### src/rtl/adat_pkg.sv
// Shared ADAT frame geometry and the frame reader FSM state encoding.
package adat_pkg;

    localparam int ADAT_CHANNELS = 8;
    localparam int SLOT_BITS     = 32;
    localparam int FRAME_BITS    = ADAT_CHANNELS * SLOT_BITS;

    typedef enum logic [1:0] {
        SYNC = 2'd0,
        IDLE = 2'd1,
        READ = 2'd2,
        HOLD = 2'd3
    } state_t;

endpackage

### src/rtl/serial_sample_shifter.sv
// MSB-first serial-to-parallel shifter; each new bit enters at the LSB, clear wipes the word.
module serial_sample_shifter #(
    parameter int WIDTH = 24
) (
    input  logic             clk,
    input  logic             rst,
    input  logic             clear,
    input  logic             shift_en,
    input  logic             bit_in,
    output logic [WIDTH-1:0] data
);

    always_ff @(posedge clk or posedge rst) begin
        if (rst) begin
            data <= '0;
        end else if (clear) begin
            data <= '0;
        end else if (shift_en) begin
            data <= {data[WIDTH-2:0], bit_in};
        end
    end

endmodule

### src/rtl/adat_frame_reader.sv
// Walks completed frames in the bit-addressed channel buffer and emits one MSB-aligned
// sample per ADAT channel over a valid/ready stream, skipping ahead when the writer laps us.
module adat_frame_reader
    import adat_pkg::*;
#(
    parameter int CIRC_BUF_BITS = 3,
    parameter int SAMPLE_BITS   = 24
) (
    input  logic                     clk_x4_i,
    input  logic                     reset_i,
    input  logic [CIRC_BUF_BITS-1:0] last_good_frame_idx_i,
    output logic [CIRC_BUF_BITS+7:0] ram_read_addr_o,
    input  logic                     ram_read_data_i,
    output logic [SAMPLE_BITS-1:0]   sample_data_o,
    output logic [2:0]               sample_channel_o,
    output logic                     sample_last_o,
    output logic                     sample_valid_o,
    input  logic                     sample_ready_i,
    output logic                     overrun_o,
    output state_t                   debug_state_o
);

    typedef logic [CIRC_BUF_BITS-1:0] idx_t;

    localparam idx_t       OVR_LIMIT = idx_t'((1 << CIRC_BUF_BITS) - 2);
    localparam logic [2:0] LAST_CH   = 3'(ADAT_CHANNELS - 1);
    localparam logic [4:0] LAST_BIT  = 5'(SAMPLE_BITS - 1);

    state_t     state, state_nx;
    idx_t       rd_idx, sync_ref;
    logic       sync_armed;
    logic [2:0] ch;
    logic [4:0] bit_cnt;
    logic       cap_q;
    logic       shift_clear;
    idx_t       lg_next, backlog;
    logic       frame_pending, overrun_hit, accept;

    assign lg_next       = last_good_frame_idx_i + idx_t'(1);
    assign backlog       = last_good_frame_idx_i - rd_idx;
    assign frame_pending = (rd_idx != lg_next);
    // A caught-up reader also shows the maximum backlog, so only a non-empty buffer counts as lapped.
    assign overrun_hit   = (state == IDLE) && frame_pending && (backlog >= OVR_LIMIT);
    assign accept        = sample_valid_o && sample_ready_i;
    assign debug_state_o = state;

    always_comb begin
        state_nx        = state;
        ram_read_addr_o = '0;
        case (state)
            SYNC: if (sync_armed && (last_good_frame_idx_i != sync_ref)) state_nx = IDLE;
            IDLE: if (!overrun_hit && frame_pending) state_nx = READ;
            READ: begin
                ram_read_addr_o = {rd_idx, ch, bit_cnt};
                if (bit_cnt == LAST_BIT) state_nx = HOLD;
            end
            HOLD: if (accept) state_nx = (ch == LAST_CH) ? IDLE : READ;
            default: state_nx = SYNC;
        endcase
        shift_clear = (state_nx == READ) && (state != READ);
    end

    always_ff @(posedge clk_x4_i or posedge reset_i) begin
        if (reset_i) begin
            state            <= SYNC;
            rd_idx           <= '0;
            sync_ref         <= '0;
            sync_armed       <= 1'b0;
            ch               <= '0;
            bit_cnt          <= '0;
            cap_q            <= 1'b0;
            sample_channel_o <= '0;
            sample_last_o    <= 1'b0;
            sample_valid_o   <= 1'b0;
            overrun_o        <= 1'b0;
        end else begin
            state     <= state_nx;
            cap_q     <= (state == READ);
            overrun_o <= overrun_hit;
            case (state)
                SYNC: begin
                    if (!sync_armed) begin
                        sync_armed <= 1'b1;
                        sync_ref   <= last_good_frame_idx_i;
                    end else if (last_good_frame_idx_i != sync_ref) begin
                        rd_idx <= last_good_frame_idx_i;
                    end
                end
                IDLE: begin
                    ch      <= '0;
                    bit_cnt <= '0;
                    if (overrun_hit) rd_idx <= last_good_frame_idx_i;
                end
                READ: bit_cnt <= bit_cnt + 5'd1;
                HOLD: begin
                    // First HOLD cycle still carries the final data bit from the buffer.
                    if (cap_q) begin
                        sample_valid_o   <= 1'b1;
                        sample_channel_o <= ch;
                        sample_last_o    <= (ch == LAST_CH);
                    end else if (accept) begin
                        sample_valid_o <= 1'b0;
                        bit_cnt        <= '0;
                        if (ch == LAST_CH) begin
                            ch     <= '0;
                            rd_idx <= rd_idx + idx_t'(1);
                        end else begin
                            ch <= ch + 3'd1;
                        end
                    end
                end
                default: ;
            endcase
        end
    end

    serial_sample_shifter #(
        .WIDTH (SAMPLE_BITS)
    ) u_shifter (
        .clk      (clk_x4_i),
        .rst      (reset_i),
        .clear    (shift_clear),
        .shift_en (cap_q),
        .bit_in   (ram_read_data_i),
        .data     (sample_data_o)
    );

endmodule

### config.mk
export PLATFORM = ihp-sg13g2
export DESIGN_NAME = adat_frame_reader
export DESIGN_NICKNAME = d
export VERILOG_FILES = /design/src/rtl/adat_pkg.sv /design/src/rtl/serial_sample_shifter.sv /design/src/rtl/adat_frame_reader.sv
export SDC_FILE = /design/constraint.sdc
export NUM_CORES = 1
export LEC_CHECK = 0
export BUFFER_PORTS_ARGS = -buffer_cell sg13g2_buf_2
export CELL_PAD_IN_SITES_DETAIL_PLACEMENT = 0
export CELL_PAD_IN_SITES_GLOBAL_PLACEMENT = 2
export CORE_MARGIN = 35
export CORE_UTILIZATION = 25
export CTS_BUF_LIST = sg13g2_buf_4 sg13g2_buf_8 sg13g2_buf_16
export DETAILED_ROUTE_END_ITERATION = 12
export GPL_TIMING_DRIVEN = 0
export PLACE_DENSITY = 0.58
export SLEW_MARGIN = 20
export SYNTH_ARGS = -nofsm -noshare
export SYNTH_HDL_FRONTEND = slang
export SYNTH_SLANG_ARGS = --single-unit
### constraint.sdc
create_clock -name clk_x4_i -period 1.1 [get_ports clk_x4_i]
set_clock_uncertainty 0.1 [all_clocks]
set_input_delay 0.055 -clock clk_x4_i [delete_from_list [all_inputs] [get_ports clk_x4_i]]
set_output_delay 0.055 -clock clk_x4_i [all_outputs]
set_load 0.01 [all_outputs]
==> run metrics, run 1 <==
number of synthesized register bits=48; slew margin rel.=89.0%; RSZ-0062 raised after global routing=true; final antenna-violating net count=0; setup TNS=-6.44 ns; Static Leakage=783 nW; gpl congestion=0.505; Startpoint Class=register; cell taking the most area after synthesis=dfrbpq_1; Root Driver=buf_4; most common cell after layout, fill and taps aside=buf_2; period utilization=122%; syn_nets=287; Slew @ Worst Pin=0.275 ns; violated checks=negative setup slack; count of cell types in the netlist=30; # setup viols final=38; Avg Inst Size Synth=16.9 um2; Setup crit end kind=register; CTS tree=built; die height=208 um; Antenna Cells=0; Final Critical Period=1.34 ns; Hold Path Class=in2reg; number of global-route vias before repair=2652; total number of yosys warnings=1; Avg WL per Cell=32.4 um; IO Count=50; CORE AREA=18200 um2; Port Buffers=49; Residual DRC=0; Max Cap Viol=0; critical path required time=1.10 ns; Reg clk slew, reported paths=0.05 ns; Area growth syn-to-layout=29.1%; Hold Fails Final Rpt=0; Die ar.=43200 um2; share of the synthesized area in the top cell type=49.6%; Nets=409; hpwl dp=9620 um; H-Tree Depth=3; Seq/Total Area, Yosys=49.6%; clock latency on the worst-skew pair=0.24 ns; post-route cell area=6120 um2; number of DRC markers in iteration 0=59; detailed-route via count=2428; max-slew violation count=0; initial antenna violation count=0; WL final=13000 um; clk buf depth=2; TritonCTS buffer count=9; Power Density=1210 nW/um2; synthesized instance count=280; ranking of synthesized cells by area=dfrbpq_1 50%, a221oi_1 8.9%, a21oi_1 5.9%; first-pass GRT wire length=19600 um; Die X=208 um; clk sinks=48; critical path data arrival time=1.35 ns; most frequent cells in the layout=60 x buf_2, 53 x buf_1, 39 x dfrbpq_1; Peak VDD IR=17.7 mV; synthesized area=4740 um2; DRT Pass-1 Iters=4; status=complete, but fails checks; total power=7.41 mW; DP Area=5420 um2; gr ovfl total=0; crit path kind=reg2reg; fraction of layout cells with a size suffix above 1=27.0%; Initial Util=26.1%; fmax=744 MHz; Row Count=35; Final Worst Setup Slack=-0.245 ns; total track usage=4.06%; Crit Path Max Fanout=4; pin count of the biggest net entering global routing=9; max-fanout violation count=0; num tapcells=0; Vias/cell=6.07
[report_power, final]
part           internal (mW)  switching (mW)  total, mW
Clock                  0.302           0.404      0.706
Combinational           1.60            1.60       3.20
Sequential              3.18           0.325       3.51
Total                   5.09            2.33       7.41
[cells by family (layout without fill, tap and decap cells)]
group / Yosys count / in the layout / share of synthesized area, %
AND/OR/NAND/NOR: 96 / 96 / 18.4
AO/OA/AOI/OAI: 84 / 84 / 19.8
multiplexers: 7 / 7 / 2.68
buffers and inverters: 38 / 158 / 7.46
flip-flops: 48 / 48 / 49.6
XOR/XNOR: 7 / 7 / 2.14
[final timing paths]
check,start,endpoint,slack (ns),cells past startpoint
worst max-delay path,rd_idx[0]$_DFFE_PP0P_,u_shifter.data[19]$_DFFE_PP0P_,-0.24,8
max in group asynchronous,reset_i,u_shifter.data[9]$_DFFE_PP0P_,0.26,5
worst min register to register,sample_channel_o[0]$_DFFE_PP0P_,sample_channel_o[0]$_DFFE_PP0P_,0.19,2
worst min-delay path,last_good_frame_idx_i[0],rd_idx[0]$_DFFE_PP0P_,0.02,3
worst max register to register,rd_idx[0]$_DFFE_PP0P_,u_shifter.data[19]$_DFFE_PP0P_,-0.24,8
min in group asynchronous,reset_i,u_shifter.data[21]$_DFFE_PP0P_,0.06,3
[critical path: stages (launching register included)]
cell      delay [ns]
dfrbpq_2        0.21
nor2b_2         0.12
xnor2_1         0.10
o21ai_1         0.07
a221oi_1        0.19
buf_4           0.18
buf_1           0.09
buf_2           0.09
a221oi_1        0.07
[per-layer routing]
| layer | GRT usage (%) | up-vias | wire length, um |
|---|---|---|---|
| Metal5 | 0 | - | 0 |
| Metal1 | - | 1283 | - |
| Metal4 | 0 | 0 | 49 |
| Metal2 | 9.48 | 1129 | 6610 |
| Metal3 | 7.01 | 16 | 6300 |
[synthesized netlist by cell type]
cell type  number
buf_2           1
nand3_1        11
nor3_1          4
nand2_1        12
mux2_1          7
buf_4           4
buf_8           2
nor4_1          2
nand3b_1        4
and2_1         15
nor2b_2         1
a21oi_1        31
nor2_1          7
xor2_1          1
nor2b_1        30
o21ai_1        17
and3_1          1
a21o_1          3
xnor2_1         6
buf_16          1
nand2b_1        4
or3_1           2
inv_1          13
buf_1          17
a22oi_1         4
nand4_1         1
or2_1           1
a221oi_1       29
dfrbpq_1       48
nor2_2          1
[sequential cells by signal (all words and copies together), names as in the netlist]
name	cells
sync_armed	1
sample_channel_o	3
ch	3
bit_cnt	5
sync_ref	3
u_shifter.data	24
rd_idx	3
debug_state_o	2
sample_last_o	1
overrun_o	1
sample_valid_o	1
cap_q	1
[final cells by class]
cell class / instances / area (um2)
Buffer: 20 / 241
Inverter: 13 / 72.6
Clock buffer: 9 / 131
Sequential cell: 48 / 2370
Fill cell: 1230 / 12000
Timing Repair Buffer: 116 / 1230
Multi-Input combinational cell: 194 / 2080
[repair_timing]
| item | CTS | global route |
|---|---|---|
| endpoints found under the hold margin | 5 | 0 |
| pin swaps | 15 | 22 |
| endpoints found under the setup margin | 58 | 51 |
| hold buffers | 5 | 0 |
| gates resized for setup | 48 | 17 |
| setup buffers | 21 | 13 |
[metrics by stage]
stage	setup slack, ns	util, %	hold WS [ns]	std cells
after floorplan	-0.0972	-	0.0757	280
after global placement	-0.344	28.6	0.166	329
after detailed placement	-0.716	29.8	0.152	360
after CTS	-0.327	33.2	0.0167	390
after global routing	-0.400	33.7	0.00704	400
final	-0.245	33.7	0.0226	400
No activity file was read; power rests on OpenSTA's default activity.
==> run 2: changes to the inputs <==
--- a/config.mk
+++ b/config.mk
@@ -5,6 +5,7 @@
 export SDC_FILE = /design/constraint.sdc
 export NUM_CORES = 1
 export LEC_CHECK = 0
+export ABC_AREA = 1
 export BUFFER_PORTS_ARGS = -buffer_cell sg13g2_buf_2
 export CELL_PAD_IN_SITES_DETAIL_PLACEMENT = 0
 export CELL_PAD_IN_SITES_GLOBAL_PLACEMENT = 2
@@ -13,7 +14,8 @@
 export CTS_BUF_LIST = sg13g2_buf_4 sg13g2_buf_8 sg13g2_buf_16
 export DETAILED_ROUTE_END_ITERATION = 12
 export GPL_TIMING_DRIVEN = 0
-export PLACE_DENSITY = 0.58
+export PLACE_DENSITY_LB_ADDON = 0.1
+export SKIP_CTS_REPAIR_TIMING = 1
 export SLEW_MARGIN = 20
 export SYNTH_ARGS = -nofsm -noshare
 export SYNTH_HDL_FRONTEND = slang
==> run 2 against run 1 <==
Wire length fell by 21%. Total power rose by 1.0%. Sequential share of layout area rose by 2.0 points. Clock-buffer cell count did not move. The flow still finishes with violations (negative setup slack). Sequential power fell by 6.3%. Largest power group is now combinational cells.
==> run metrics, run 2 <==
status=complete, but fails checks; violated checks=negative setup slack; Clock power frac=9.8%; CTS tree=built; RSZ-0062 raised after global routing=true; clk sinks=48; DP Worst Slack=-0.537 ns; most common cell after layout, fill and taps aside=buf_2; Reg clk slew, reported paths=0.05 ns; Reg with most FFs=u_shifter.data; Avg WL per Cell=27.0 um; Port Buffers=49; most frequent cells in the layout=57 x buf_2, 42 x dfrbpq_1, 39 x buf_1; Most used DFF post-synth=dfrbpq_1; H-Tree Depth=3; number of synthesized register bits=48; Static Leakage=732 nW; CP dominant cell by count=nand2_2; gr ovfl total=0; r2r setup slk=-0.22 ns; DP Area=5000 um2; Row Count=34; detailed-route via count=1931; WL final=10200 um; Power Density=1290 nW/um2; Fillers=1152; clk buf depth=2; period utilization=120%; Final Worst Setup Slack=-0.217 ns; WP buf/inv=6; DRT Pass-1 Iters=4; number of global-route vias before repair=1952; max reg flops=24; die height=203 um; Area growth syn-to-layout=30.8%; Internal Power=5.20 mW; number of DRC markers in iteration 0=56; cell breakdown of the critical path=nand2_2 -> buf_8 -> inv_4 -> buf_2 -> nand2_2 -> nand2_2 -> nor2_2 -> nand2_2 -> nand2_2 -> nor2b_2 -> buf_8 -> buf_8 -> buf_16 -> nor2b_2; slew margin rel.=89.9%; max-slew violation count=0; slowest cell on the critical path=dfrbpq_2; num tapcells=0; CORE AREA=17100 um2; Residual DRC=0; setup TNS=-6.46 ns; IO Count=50; total number of yosys warnings=1; Peak VDD IR=11.7 mV; CP max stage delay=0.22 ns; Comb pwr share=46.3%; most common cell in the netlist=dfrbpq_1; TritonCTS buffer count=9; multi-input logic area=1910 um2; ranking of synthesized cells by area=dfrbpq_1 53%, mux2_1 9.4%, nand2_1 6.5%; Root Driver=buf_4; post-route cell area=5810 um2; Vias/cell=5.09; pin count of the biggest net entering global routing=9; largest family of logic cells by synthesized area=simple AND/OR/NAND/NOR gates; synthesized instance count=257; Max Cap Viol=0; synthesized area=4440 um2; Die ar.=41300 um2; net switching fraction of the power=30.5%; gpl congestion=0.518; final core occ=34.0%; synth cell count leaders=48 x dfrbpq_1, 40 x nand2_1, 23 x mux2_1; sw power=2.29 mW; Initial Util=26.0%; initial antenna violation count=0; max-fanout violation count=0; Sequential Power Share=43.9%; total power=7.49 mW; Die X=203 um; final antenna-violating net count=0; Final Critical Period=1.32 ns; Crit path max-delay family=buffers and inverters; critical path data arrival time=1.34 ns; compound-gate portion of the synthesized area=5.84%; Antenna Cells=0; Simple-Gate Fraction of Synth Area=24.0%; share of the synthesized area in the top cell type=52.9%; Top Registers=u_shifter.data x24, bit_cnt x5; fraction of layout cells with a size suffix above 1=37.2%; critical path required time=1.12 ns; crit path kind=reg2reg; cell taking the most area after synthesis=dfrbpq_1; fmax=759 MHz; count of cell types in the netlist=25; # setup viols final=45; Avg Inst Size Synth=17.3 um2; Crit Path Max Fanout=8; total track usage=3.25%; Nets=381; Slew @ Worst Pin=0.254 ns; hpwl dp=7940 um; Hold Path Class=in2reg; multiplexer share of the synthesized area=9.39%; Hold Fails Final Rpt=0; Startpoint Class=register; Setup crit end kind=register; fraction of synthesized cell area in xor and xnor cells=2.29%; Register Area=2360 um2; syn_nets=264; Seq/Total Area, Yosys=52.9%; clock latency on the worst-skew pair=0.23 ns; first-pass GRT wire length=14600 um
run 2: per-stage QoR:
step,instances,hold slack (ns)
after global routing,379,0.0417
after global placement,306,0.178
after detailed placement,320,0.183
after floorplan,257,0.0637
final,379,0.0350
after CTS,336,-0.0522
run 2: final timing paths:
path	to	from	depth (start not counted)
max	u_shifter.data[16]$_DFFE_PP0P_	debug_state_o[1]$_DFF_PP0_	14
min	rd_idx[0]$_DFFE_PP0P_	last_good_frame_idx_i[0]	5
max reg2reg	u_shifter.data[16]$_DFFE_PP0P_	debug_state_o[1]$_DFF_PP0_	14
min reg2reg	sample_last_o$_DFFE_PP0P_	sample_last_o$_DFFE_PP0P_	2
max in group asynchronous	u_shifter.data[20]$_DFFE_PP0P_	reset_i	5
min in group asynchronous	u_shifter.data[18]$_DFFE_PP0P_	reset_i	3
run 2: kinds of logic (layout without fill, tap and decap cells):
logic type | Yosys count | count (layout)
flip-flops | 48 | 48
AO/OA/AOI/OAI | 27 | 27
buffers and inverters | 33 | 155
XOR/XNOR | 7 | 7
multiplexers | 23 | 23
AND/OR/NAND/NOR | 119 | 119
run 2: layout make-up:
type	instances	share of cell area, %
multi-input cells	176	32.8
plain buffers	6	1.62
inverters	27	3.18
repair buffers	106	18.8
clock inverters	7	0.656
clock buffers	9	2.25
flip-flops and latches	48	40.6
run 2: tightest hold or removal path, stage by stage:
cell     delay (ns)
buf_2          0.10
nand2_1        0.05
o21ai_1        0.04
nand3_1        0.04
nand2_1        0.04
run 2: power groups by stage:
| stage | sequential, mW | clock (mW) | combinational (mW) |
|---|---|---|---|
| 2_1_floorplan | 3.33 | 0 | 1.71 |
| 3_3_place_gp | 3.34 | 0 | 2.53 |
| 3_5_place_dp | 3.34 | 0 | 2.60 |
| 4_1_cts | 3.31 | 0.771 | 2.61 |
| 5_1_grt | 3.33 | 0.839 | 3.82 |
| 6_report | 3.29 | 0.735 | 3.47 |
run 2: metal layers:
metal | vias up | GRT usage, % | routed length, um
Metal3 | 8 | 5.98 | 4920
Metal5 | - | 0 | 0
Metal1 | 1104 | - | -
Metal2 | 819 | 7.07 | 5280
Metal4 | 0 | 0 | 22
